**src/rtl/move_collector.sv**
```systemverilog
// move_collector: collects one move per player and issues each pair to the Morra core.
// Optional MOVE_TIMEOUT_EN drops a lone pending move after TIMEOUT cycles.
module move_collector #(
    parameter int TIMEOUT  = 255,
    parameter int COOLDOWN = 1
) (
    input  logic       clk,
    input  logic       reset,
    input  logic       start,
    input  logic [3:0] setup,
    input  logic       p1_valid,
    input  logic [1:0] p1_move,
    output logic       p1_ready,
    input  logic       p2_valid,
    input  logic [1:0] p2_move,
    output logic       p2_ready,
    input  logic [1:0] partita,
    output logic       core_reset,
    output logic [1:0] primo,
    output logic [1:0] secondo,
    output logic       timeout
);
    typedef enum logic [2:0] {IDLE, START, COLLECT, ISSUE, COOL, DONE} state_t;
    state_t state, state_n;
    logic v1, v2, v1_n, v2_n;
    logic [1:0] m1, m2, m1_n, m2_n;
    logic [3:0] cnt, cnt_n;
    logic acc1, acc2, quit, expire, clr;

    always_comb begin
        acc1 = p1_ready && p1_valid && p1_move != 2'b00 && !start;
        acc2 = p2_ready && p2_valid && p2_move != 2'b00 && !start;
        quit = partita != 2'b00 && (state == COLLECT || state == COOL);
        m1_n = acc1 ? p1_move : m1;
        m2_n = acc2 ? p2_move : m2;
        state_n = state;
        if (start)
            state_n = START;
        else if (quit)
            state_n = DONE;
        else
            case (state)
                START:   state_n = COLLECT;
                COLLECT: state_n = ((v1 || acc1) && (v2 || acc2)) ? ISSUE : COLLECT;
                ISSUE:   state_n = COOLDOWN > 0 ? COOL : COLLECT;
                COOL:    state_n = cnt == 4'(COOLDOWN - 1) ? COLLECT : COOL;
                default: state_n = state;
            endcase
        // slots empty on restart, game end, timeout and when the pair is handed over
        clr = start || quit || expire || state_n == ISSUE;
        v1_n = (v1 || acc1) && !clr;
        v2_n = (v2 || acc2) && !clr;
        cnt_n = (state == COOL && state_n == COOL) ? cnt + 4'd1 : 4'd0;
    end

    always_ff @(posedge clk) begin
        if (reset) begin
            state      <= IDLE;
            v1         <= 1'b0;
            v2         <= 1'b0;
            m1         <= 2'b00;
            m2         <= 2'b00;
            cnt        <= 4'd0;
            core_reset <= 1'b1;
            primo      <= 2'b00;
            secondo    <= 2'b00;
            p1_ready   <= 1'b0;
            p2_ready   <= 1'b0;
        end else begin
            state      <= state_n;
            v1         <= v1_n;
            v2         <= v2_n;
            m1         <= m1_n;
            m2         <= m2_n;
            cnt        <= cnt_n;
            core_reset <= state_n == START;
            primo      <= state_n == START ? setup[3:2] : state_n == ISSUE ? m1_n : 2'b00;
            secondo    <= state_n == START ? setup[1:0] : state_n == ISSUE ? m2_n : 2'b00;
            p1_ready   <= state_n == COLLECT && !v1_n;
            p2_ready   <= state_n == COLLECT && !v2_n;
        end
    end

`ifdef MOVE_TIMEOUT_EN
    logic [9:0] tcnt;
    // a late acceptance of the missing move beats the expiry on the same edge
    assign expire = state == COLLECT && !start && !quit && (v1 ^ v2) && !(acc1 || acc2)
                    && tcnt == 10'(TIMEOUT - 1);
    always_ff @(posedge clk) begin
        if (reset) begin
            tcnt    <= 10'd0;
            timeout <= 1'b0;
        end else begin
            tcnt    <= (state_n == COLLECT && (v1 ^ v2) && (v1_n ^ v2_n)) ? tcnt + 10'd1 : 10'd0;
            timeout <= expire;
        end
    end
`else
    assign expire  = 1'b0;
    assign timeout = 1'b0;
`endif
endmodule

```
**config.mk**
```make
export PLATFORM = asap7
export DESIGN_NAME = move_collector
export DESIGN_NICKNAME = d
export VERILOG_FILES = /design/src/rtl/move_collector.sv
export SDC_FILE = /design/constraint.sdc
export NUM_CORES = 1
export LEC_CHECK = 0
export ABC_AREA = 0
export ABC_CLOCK_PERIOD_IN_PS = 280
export BUFFER_PORTS_ARGS = -buffer_cell BUFx4_ASAP7_75t_R
export CAP_MARGIN = 20
export CORE_AREA = 1 1 8.7 8.9
export CORNER = BC
export CTS_CLUSTER_SIZE = 14
export DETAILED_ROUTE_END_ITERATION = 16
export DIE_AREA = 0 0 9.7 9.9
export PLACE_DENSITY = 0.55
export SLEW_MARGIN = 30
export SYNTH_ARGS = -nofsm -noshare
export SYNTH_HDL_FRONTEND = slang
export SYNTH_SLANG_ARGS = --single-unit
```
**constraint.sdc**
```tcl
# times in ps, capacitances in fF
create_clock -name clk -period 280 [get_ports clk]
set_clock_uncertainty 10 [all_clocks]
set_input_delay 56 -clock clk [delete_from_list [all_inputs] [get_ports clk]]
set_output_delay 56 -clock clk [all_outputs]
set_load 5 [all_outputs]
```
==> results of run 1 <==
## sequential cells by signal, summed over array words and instances (netlist names)
| register | flops |
|---|---|
| secondo | 2 |
| m1 | 2 |
| v1 | 1 |
| core_reset | 1 |
| cnt | 4 |
| p1_ready | 1 |
| p2_ready | 1 |
| m2 | 2 |
| primo | 2 |
| state | 3 |
| v2 | 1 |
## worst max-delay path by stage
stage / cells past startpoint / to / slack, ps
after floorplan: 6 / primo[0] / 77
after global placement: 6 / p1_ready / 64
after detailed placement: 6 / secondo[0] / 61
after CTS: 5 / primo[0] / 71
after global routing: 5 / primo[0] / 68
final: 5 / primo[0] / 72
## cell usage in the layout (no fill, tap or decap), drive strengths merged
cell / instances
AND4: 5
AO32: 4
OR3: 3
AND5: 1
AO21: 5
DFFHQN: 20
OA21: 5
OR5: 1
OA31: 2
INV: 16
AOI21: 2
AND3: 3
TIELO: 1
OA211: 4
OR4: 2
OR2: 4
AOI211: 2
NOR3: 1
OAI21: 1
NOR2: 7
BUF: 25
AND2: 4
NAND2: 5
XOR2: 3
## metal layers
metal / global-route usage / vias up / wire length [um]
M1: - / 402 / -
M3: 0.0631 / 40 / 114
M6: 0 / 0 / 0
M2: 0.0798 / 495 / 115
M7: 0 / - / 0
M5: 0.0145 / 0 / 9
M4: 0.0136 / 10 / 15
## cells by family after synthesis
group / Yosys count / synth area share
xor+xnor: 3 / 0.0338
other cells: 1 / 0.00307
buf+inv: 22 / 0.0840
flops: 20 / 0.410
simple gates: 36 / 0.252
compound gates: 25 / 0.217
## layout make-up
| type | instances | area [um^2] | area share |
|---|---|---|---|
| Inverter | 16 | 0.714 | 0.0400 |
| Tap cell | 56 | 1.63 | 0.0914 |
| Multi-Input combinational cell | 64 | 7.16 | 0.401 |
| Tie cell | 1 | 0.0437 | 0.00245 |
| Sequential cell | 20 | 5.83 | 0.327 |
| Timing Repair Buffer | 21 | 2.14 | 0.120 |
| Clock buffer | 4 | 0.335 | 0.0188 |
## power by group through the flow
| stage | combinational (mW) | sequential, mW | clock [mW] |
|---|---|---|---|
| 2_1_floorplan | 0.0189 | 0.114 | 0 |
| 3_3_place_gp | 0.0280 | 0.116 | 0 |
| 3_5_place_dp | 0.0281 | 0.116 | 0 |
| 4_1_cts | 0.0282 | 0.112 | 0.0588 |
| 5_1_grt | 0.0291 | 0.112 | 0.0616 |
| 6_report | 0.0280 | 0.111 | 0.0571 |
==> metrics.txt, run 1 <==
Bufs on Longest Clock Path=2; outcome=finished clean; Area after DPL=17.5 um^2; Skew-Pair Late Insertion Delay=34 ps; Iter 0 DRT Violations=32; R2R depth=5; overall power=0.197 mW; Setup crit start=cnt[0]; worst vdd ir=1930 uV; CTS tree=done; synthesized instance count=107; worst setup margin=slightly above 70 ps; Worst Tran Pin Value=60.6 ps; internal power=0.147 mW; Post-CTS Hold Buffers=0; Clk pwr share=0.291; final core utilization=0.308; # setup viols final=0; Area Growth Syn to Fin=25.5%; Worst path slowest cell=DFFHQNx1; worst relative slew slack=0.811; post-CTS setup buffers=0; part of the power in registers=0.567; port bufs=21; Sink Count=20; pin count of the biggest net entering global routing=12; cell leakage power=10.3 nW; n_diodes=0; sequential fraction of the synthesis area=0.410; Core ar.=around 58 um^2; Design Area, Final=17.9 um^2; R2R Setup Slk=72 ps; Reg clk slew, reported paths=about 25 ps; Yosys Warn Count=1; Hold Path Origin=reset; first-pass GRT wire length=approximately 430 um; final setup TNS=0 ps; Worst path top cell family by delay=compound AO/OA/AOI/OAI gates; Starting Density=0.245; Comb pwr share=0.142; global-route usage over all layers=0.0349; vias per cell=around 5.2; FF-to-FF Start=cnt[0]; vias post-DR=947; nets=142; Req. time, crit path=297 ps; most frequent cells after synthesis=DFFHQNx1, INVx1, NOR2x1; Max Fclk=a little under 5000 MHz; post-route insts no fill=182; Cells after DPL=178; Syn Nets=122; main flop type after synthesis=DFFHQNx1; layout cell share with drive strength beyond 1=0.444; Buf+Inv Stages, Crit Path=0; most common cell in the netlist=DFFHQNx1; post-DR wirelength/cell=1.40 um; DRC=0; critical-path cell list=AND4x2 > AND5x2 > OA31x2 > OA21x2 > AO32x2; critical path fanouts, max=6; async set or reset register ratio after synthesis=0; startpoint types=flip-flop; vias in the first global route=935; arrival time at the worst endpoint=225 ps; post-synth top area share=0.410; sw frac=0.251; H-Tree Depth=1; pre-CTS setup slack=61.5 ps; crit path time final=208 ps; Hold Crit Class=in2reg; CP peak stage delay=around 53 ps; fin. max-slew vios=0; # fillers=between 200 and 300; WL final=255 um; Synth area leader=DFFHQNx1; cts bufs inserted=3; Post-Syn Area=14.2 um^2; distinct cell type count of the synthesized netlist=29; Hold Violations, Final=0; Area contributors post-synth=DFFHQNx1, INVx1, NOR2x1, AO32x2, OA21x2; cells resized by post-CTS repair=0; DIE HEIGHT=approximately 10 um; Post-DRT Antenna Nets=0; I/O Pins=23; Setup Crit Path Kind=reg2reg; HPWL after detailed placement=210 um; Hold EP=m1[1]; global route overflow=0; max-cap violation count=0; number of synthesized register bits=20; PD cells=11000 nW/um^2; RSZ-0062 raised after global routing=false; clock root buffer=BUFx2; row count=28; Reg2Reg Capture Point=primo[0]; Syn Area/Cell=between 0.1 and 0.15 um^2; NetSw=0.0493 mW; Final GP Congestion=0.498; worst hold slack=24.1 ps; WHS Path Cells=2; CP Capture Type=flip-flop; DRT Pass-1 Iters=2; period utilization=0.743; Die W=9.70 um; die area=96.0 um^2
Note: power is estimated with default switching activity, not from simulation.
==> inputs of run 2 (changes only) <==
--- a/config.mk
+++ b/config.mk
@@ -5,15 +5,15 @@
 export SDC_FILE = /design/constraint.sdc
 export NUM_CORES = 1
 export LEC_CHECK = 0
-export ABC_AREA = 0
-export ABC_CLOCK_PERIOD_IN_PS = 280
+export ABC_AREA = 1
+export ABC_CLOCK_PERIOD_IN_PS = 180
 export BUFFER_PORTS_ARGS = -buffer_cell BUFx4_ASAP7_75t_R
 export CAP_MARGIN = 20
-export CORE_AREA = 1 1 8.7 8.9
+export CORE_AREA = 1 1 9.6 9.8
 export CORNER = BC
 export CTS_CLUSTER_SIZE = 14
 export DETAILED_ROUTE_END_ITERATION = 16
-export DIE_AREA = 0 0 9.7 9.9
+export DIE_AREA = 0 0 10.6 10.8
 export PLACE_DENSITY = 0.55
 export SLEW_MARGIN = 30
 export SYNTH_ARGS = -nofsm -noshare
==> constraint.sdc (replaced) <==
# times in ps, capacitances in fF
create_clock -name clk -period 180 [get_ports clk]
set_clock_uncertainty 10 [all_clocks]
set_input_delay 36 -clock clk [delete_from_list [all_inputs] [get_ports clk]]
set_output_delay 36 -clock clk [all_outputs]
set_load 5 [all_outputs]
==> metrics.txt, run 2 <==
pin count of the biggest net entering global routing=13 (was 12); number of synthesized register bits=20 (unchanged); Worst path slowest cell=DFFHQNx2 (was DFFHQNx1); Synth area leader=DFFHQNx1 (unchanged); failing checks=setup timing; critical-path cell list=NAND2x2 > NOR2x2 > OAI21x1 > BUFx3 > NAND3x2 > NOR2x1 > OAI21x1 > NOR3x1 (was AND4x2 > AND5x2 > OA31x2 > OA21x2 > AO32x2); async set or reset register ratio after synthesis=0 (unchanged); Area Growth Syn to Fin=37.5% (was 25.5%); HPWL after detailed placement=247 um (was 210 um); pre-CTS setup slack=-11.7 ps (was 61.5 ps); WHS Path Cells=2 (unchanged); H-Tree Depth=1 (unchanged); # fillers=380 (was 266); DRT Pass-1 Iters=2 (unchanged); period utilization=1.05 (was 0.743); sequential fraction of the synthesis area=0.328 (was 0.410); Max Fclk=5320 MHz (was 4810 MHz); FF-to-FF Start=state[0] (was cnt[0]); die area=114 um^2 (was 96.0 um^2); global-route usage over all layers=0.0349 (about the same); worst relative slew slack=0.903 (was 0.811); Skew-Pair Late Insertion Delay=35 ps (was 34 ps); vias in the first global route=1204 (was 935); most frequent cells after synthesis=INVx1, DFFHQNx1, NAND2x1, NOR2x1, NAND3x1 (was DFFHQNx1, INVx1, NOR2x1); layout cell share with drive strength beyond 1=0.382 (was 0.444); Worst path most repeated cell=OAI21x1; DIE HEIGHT=10.8 um (was 9.90 um); DRC=0 (unchanged); fin. max-slew vios=0 (unchanged); Final GP Congestion=0.496 (was 0.498); final setup TNS=-66.5 ps (was 0 ps); Hold Path Origin=reset (unchanged); Yosys Warn Count=1 (unchanged); RSZ-0062 raised after global routing=true (was false); global route overflow=0 (unchanged); outcome=finished, violations left (was finished clean); row count=32 (was 28); CTS tree=done (unchanged); startpoint types=flip-flop (unchanged); Die W=10.6 um (was 9.70 um); critical path fanouts, max=4 (was 6); max-cap violation count=0 (unchanged); nets=207 (was 142); Bufs on Longest Clock Path=2 (unchanged); Core ar.=73.7 um^2 (was 58.0 um^2); vias per cell=4.65 (was 5.20); port bufs=21 (unchanged); Starting Density=0.241 (was 0.245); Reg with most FFs=cnt (unchanged); Syn Area/Cell=0.123 um^2 (was 0.133 um^2); Post-CTS Hold Buffers=0 (unchanged); cts bufs inserted=3 (unchanged); CP peak stage delay=57 ps (was 53 ps); most frequent cells in the layout=INVx1, BUFx3, BUFx4, NOR2x1, NAND2x1 (was BUFx4, DFFHQNx1, INVx1, NOR2x1); main flop type after synthesis=DFFHQNx1 (unchanged); distinct cell type count of the synthesized netlist=20 (was 29); Reg2Reg Capture Point=v1 (was primo[0]); # setup viols final=13 (was 0); Setup Crit Path Kind=reg2reg (unchanged); Sink Count=20 (unchanged); post-DR wirelength/cell=1.15 um (was 1.40 um); Syn Nets=159 (was 122); arrival time at the worst endpoint=205 ps (was 225 ps); post-synth top area share=0.328 (was 0.410); vias post-DR=1185 (was 947); R2R Setup Slk=-8 ps (was 72 ps); Hold Violations, Final=0 (unchanged); Post-Syn Area=17.8 um^2 (was 14.2 um^2); most common cell after layout, fill and taps aside=INVx1 (was BUFx4); Hold Crit Class=in2reg (unchanged); clock root buffer=BUFx2 (unchanged); number of flip-flops under the largest register name=4 (unchanged); biggest regs=cnt (4), state (3) (unchanged); n_diodes=0 (unchanged); crit path time final=188 ps (was 208 ps); CP Capture Type=flip-flop (unchanged); I/O Pins=23 (unchanged); Reg clk slew, reported paths=29 ps (was 25 ps); PD cells=14000 nW/um^2 (was 11000 nW/um^2); worst vdd ir=3280 uV (was 1930 uV); Worst Tran Pin Value=31.1 ps (was 60.6 ps); WL final=294 um (was 255 um); Post-DRT Antenna Nets=0 (unchanged); cell leakage power=16.2 nW (was 10.3 nW); R2R depth=8 (was 5); Iter 0 DRT Violations=7 (was 32); synthesized instance count=144 (was 107); worst setup margin=-8.15 ps (was 71.9 ps); Req. time, crit path=197 ps (was 297 ps); Hold EP=primo[1] (was m1[1]); most common cell in the netlist=INVx1 (was DFFHQNx1); Area contributors post-synth=DFFHQNx1, NAND2x1, NOR2x1, NAND3x1, INVx1 (was DFFHQNx1, INVx1, NOR2x1, AO32x2, OA21x2); first-pass GRT wire length=494 um (was 429 um)
-- run 2: worst max-delay path by stage --
stage,from,to,depth (start not counted)
2_1_floorplan,state[0],cnt[0],9
3_3_place_gp,state[1],v2,8
3_5_place_dp,state[0],primo[1],8
4_1_cts,state[0],v1,8
5_1_grt,state[0],v1,8
6_report,state[0],v1,8
-- run 2: metal layers --
metal / routed length, um / share of wire / vias to the layer above / global-route usage
M6: 0 / 0 / 0 / 0
M5: 13 / 0.044 / 0 / 0.0177
M2: 124 / 0.42 / 608 / 0.0715
M3: 137 / 0.47 / 39 / 0.0692
M4: 17 / 0.058 / 15 / 0.0121
M7: 0 / 0 / - / 0
M1: - / - / 523 / -
-- run 2: cell families after synthesis --
group / synth area share
xor+xnor: 0.0180
flops: 0.328
compound gates: 0.128
simple gates: 0.409
buf+inv: 0.115
other cells: 0.00246
-- run 2: per-stage QoR --
step	area (um^2)	hold slack (ps)	total power, mW	util	instances
finish	24.4	6.26	0.342	0.331	255
global route	24.4	5.22	0.353	0.331	255
CTS	24.4	5.22	0.345	0.331	255
detailed placement	23.8	41.5	0.263	0.323	251
global placement	23.8	41.6	0.264	0.323	251
floorplan	17.8	28.7	0.234	-	144
-- run 2: where the power goes --
group | switching, mW | total, mW | internal [mW] | leakage (nW)
sequential | 0.00300 | 0.174 | 0.171 | 3.34
clock | 0.0579 | 0.0839 | 0.0260 | 0.179
combinational | 0.0461 | 0.0845 | 0.0383 | 12.7
total | 0.107 | 0.342 | 0.235 | 16.2
-- run 2: layout make-up --
type / instances / area, um^2 / area share
clock buffers: 3 / 0.219 / 0.00895
clock inverters: 1 / 0.0729 / 0.00298
inverters: 29 / 1.34 / 0.0549
multi-input cells: 88 / 10.2 / 0.416
flip-flops and latches: 20 / 5.86 / 0.240
well taps: 64 / 1.87 / 0.0764
tie cells: 1 / 0.0437 / 0.00179
repair buffers: 49 / 4.86 / 0.199
-- run 2: worst max-delay path: cells and delay by family (launching register included) --
kind	cells	cell delay (ps)
AO/OA/AOI/OAI	2	30
buffers and inverters	1	22
flip-flops	1	57
AND/OR/NAND/NOR	5	59
-- run 2: what timing repair did --
| item | 4_1_cts | 5_1_grt |
|---|---|---|
| setup buffers | 0 | 0 |
| resized for setup | 5 | 0 |
| endpoints found under the setup margin | 13 | 13 |
| hold endpoints to repair | 0 | 0 |
| pin swaps | 8 | 1 |
==> inputs of run 3 (changes only) <==
--- a/config.mk
+++ b/config.mk
@@ -5,16 +5,15 @@
 export SDC_FILE = /design/constraint.sdc
 export NUM_CORES = 1
 export LEC_CHECK = 0
-export ABC_AREA = 1
 export ABC_CLOCK_PERIOD_IN_PS = 180
 export BUFFER_PORTS_ARGS = -buffer_cell BUFx4_ASAP7_75t_R
 export CAP_MARGIN = 20
-export CORE_AREA = 1 1 9.6 9.8
+export CORE_AREA = 1 1 8.7 8.9
 export CORNER = BC
 export CTS_CLUSTER_SIZE = 14
 export DETAILED_ROUTE_END_ITERATION = 16
-export DIE_AREA = 0 0 10.6 10.8
-export PLACE_DENSITY = 0.55
+export DIE_AREA = 0 0 9.7 9.9
+export PLACE_DENSITY = 0.56
 export SLEW_MARGIN = 30
 export SYNTH_ARGS = -nofsm -noshare
 export SYNTH_HDL_FRONTEND = slang
==> metrics.txt, run 3 (synthesized netlist as in run 1, its figures left out) <==
Starting Density=0.245 (was 0.241); worst setup path endpoint=primo[1] (was v1); crit path time final=179 ps (was 188 ps); Hold Crit Class=in2reg (unchanged); cell leakage power=13.0 nW (was 16.2 nW); Sink Count=20 (unchanged); R2R Setup Slk=0.7 ps (was -8 ps); Reg with most FFs=cnt (unchanged); port bufs=21 (unchanged); cells resized by post-CTS repair=0 (was 5); Post-CTS Hold Buffers=0 (unchanged); H-Tree Depth=1 (unchanged); post-DR wirelength/cell=1.35 um (was 1.15 um); DRC=0 (unchanged); most frequent cells in the layout=BUFx3, BUFx4, DFFHQNx1, INVx1, NOR2x1 (was INVx1, BUFx3, BUFx4, NOR2x1, NAND2x1); wire length on M4=16 um (was 17 um); vias post-DR=1084 (was 1185); die area=96.0 um^2 (was 114 um^2); vias in the first global route=1094 (was 1204); Setup crit start=cnt[3] (was state[0]); wl on M2=104 um (was 124 um); max-cap violation count=0 (unchanged); DRT Pass-1 Iters=2 (unchanged); n_diodes=0 (unchanged); number of flip-flops under the largest register name=4 (unchanged); pin count of the biggest net entering global routing=13 (unchanged); period utilization=0.996 (was 1.05); Die W=9.70 um (was 10.6 um); Area Growth Syn to Fin=39.9% (was 37.5%); DIE HEIGHT=9.90 um (was 10.8 um); Iter 0 DRT Violations=17 (was 7); critical path fanouts, max=5 (was 4); HPWL after detailed placement=226 um (was 247 um); nets=165 (was 207); CTS tree=done (unchanged); Skew-Pair Late Insertion Delay=35 ps (about the same); # setup viols final=0 (was 13); PD cells=15500 nW/um^2 (was 14000 nW/um^2); layout cell share with drive strength beyond 1=0.537 (was 0.382); most common cell after layout, fill and taps aside=BUFx3 (was INVx1); WL final=277 um (was 294 um); row count=28 (was 32); Reg2Reg Capture Point=primo[1] (was v1); Worst Tran Pin Value=39.6 ps (was 31.1 ps); cts bufs inserted=3 (unchanged); DR WL M3=134 um (was 137 um); WHS Path Cells=2 (unchanged); Reg clk slew, reported paths=27 ps (was 29 ps); arrival time at the worst endpoint=197 ps (was 205 ps); Req. time, crit path=198 ps (was 197 ps); Setup Crit Path Kind=reg2reg (unchanged); Post-DRT Antenna Nets=0 (unchanged); Core ar.=58.0 um^2 (was 73.7 um^2); fin. max-slew vios=0 (unchanged); vias per cell=5.29 (was 4.65); highest metal used=M5 (unchanged); worst setup margin=0.741 ps (was -8.15 ps); Final GP Congestion=0.497 (was 0.496); CP Capture Type=flip-flop (unchanged); Bufs on Longest Clock Path=2 (unchanged); biggest regs=cnt (4), state (3) (unchanged); FF-to-FF Start=cnt[3] (was state[0]); pre-CTS setup slack=-13.3 ps (was -11.7 ps); global-route usage over all layers=0.0357 (was 0.0349); RSZ-0062 raised after global routing=true (unchanged); worst vdd ir=2600 uV (was 3280 uV); clock root buffer=BUFx2 (unchanged); Max Fclk=5580 MHz (was 5320 MHz); first-pass GRT wire length=459 um (was 494 um); global route overflow=0 (unchanged); R2R depth=5 (was 8); Hold Violations, Final=0 (unchanged); startpoint types=flip-flop (unchanged); worst relative slew slack=0.876 (was 0.903); I/O Pins=23 (unchanged); final setup TNS=0 ps (was -66.5 ps); outcome=finished clean (was finished, violations left)
run 3: cell types whose count changed in the layout (fill, tap and decap cells not counted), moves of 5 or more:
cell / delta
OA21x2: +5
OAI21x1: -6
NAND2x2: -5
NAND3x1: -7
NAND2x1: -14
INVx1: -13
NOR2x1: -13
run 3: final cells by class:
class,count,area (um^2)
Clock inverter,1,0.0729
Timing Repair Buffer,44,4.21
Tap cell,56,1.63
Sequential cell,20,5.85
Clock buffer,3,0.219
Inverter,16,0.714
Fill cell,282,38.1
Tie cell,1,0.0437
Multi-Input combinational cell,64,7.16
run 3: worst min path at each step:
stage | end | start | slack [ps]
final | m1[1] | reset | 5
after global routing | m1[0] | reset | 3
after CTS | m1[1] | reset | 4
after detailed placement | m1[0] | m1[0] | 34
after global placement | m1[0] | m1[0] | 33
after floorplan | m1[0] | m1[0] | 32
run 3: routing by layer:
layer,up-vias,global-route usage
M1,448,-
M2,571,0.0721
M3,47,0.0732
M4,18,0.00703
M5,0,0.0215
M6,0,0
M7,-,0
run 3: through the flow:
stage	instance area (um^2)	instances	utilization	hold slack [ps]	total power, mW
floorplan	14.3	107	-	31.8	0.208
CTS	19.9	205	0.343	4.22	0.311
detailed placement	19.2	197	0.331	33.5	0.232
finish	19.9	205	0.343	4.81	0.308
global route	19.9	205	0.343	3.36	0.318
global placement	19.2	197	0.331	33.2	0.231
run 3: worst max-delay path, cell delays in order (launching register included):
cell and delay, ps:
DFFHQNx1 44, AND4x2 29, AND5x2 25, OA31x2 21, OA21x2 21, AO32x2 22
run 3: repair_timing:
item / 4_1_cts / 5_1_grt
pin swaps: 1 / 0
setup endpoints to repair: 4 / 4
setup buffers: 4 / 0
run 3: where the power goes:
group	internal, mW	switching [mW]	leakage (nW)
clock network	0.0259	0.0566	0.179
registers	0.170	0.00249	3.30
logic	0.0299	0.0234	9.54
total	0.226	0.0824	13.0
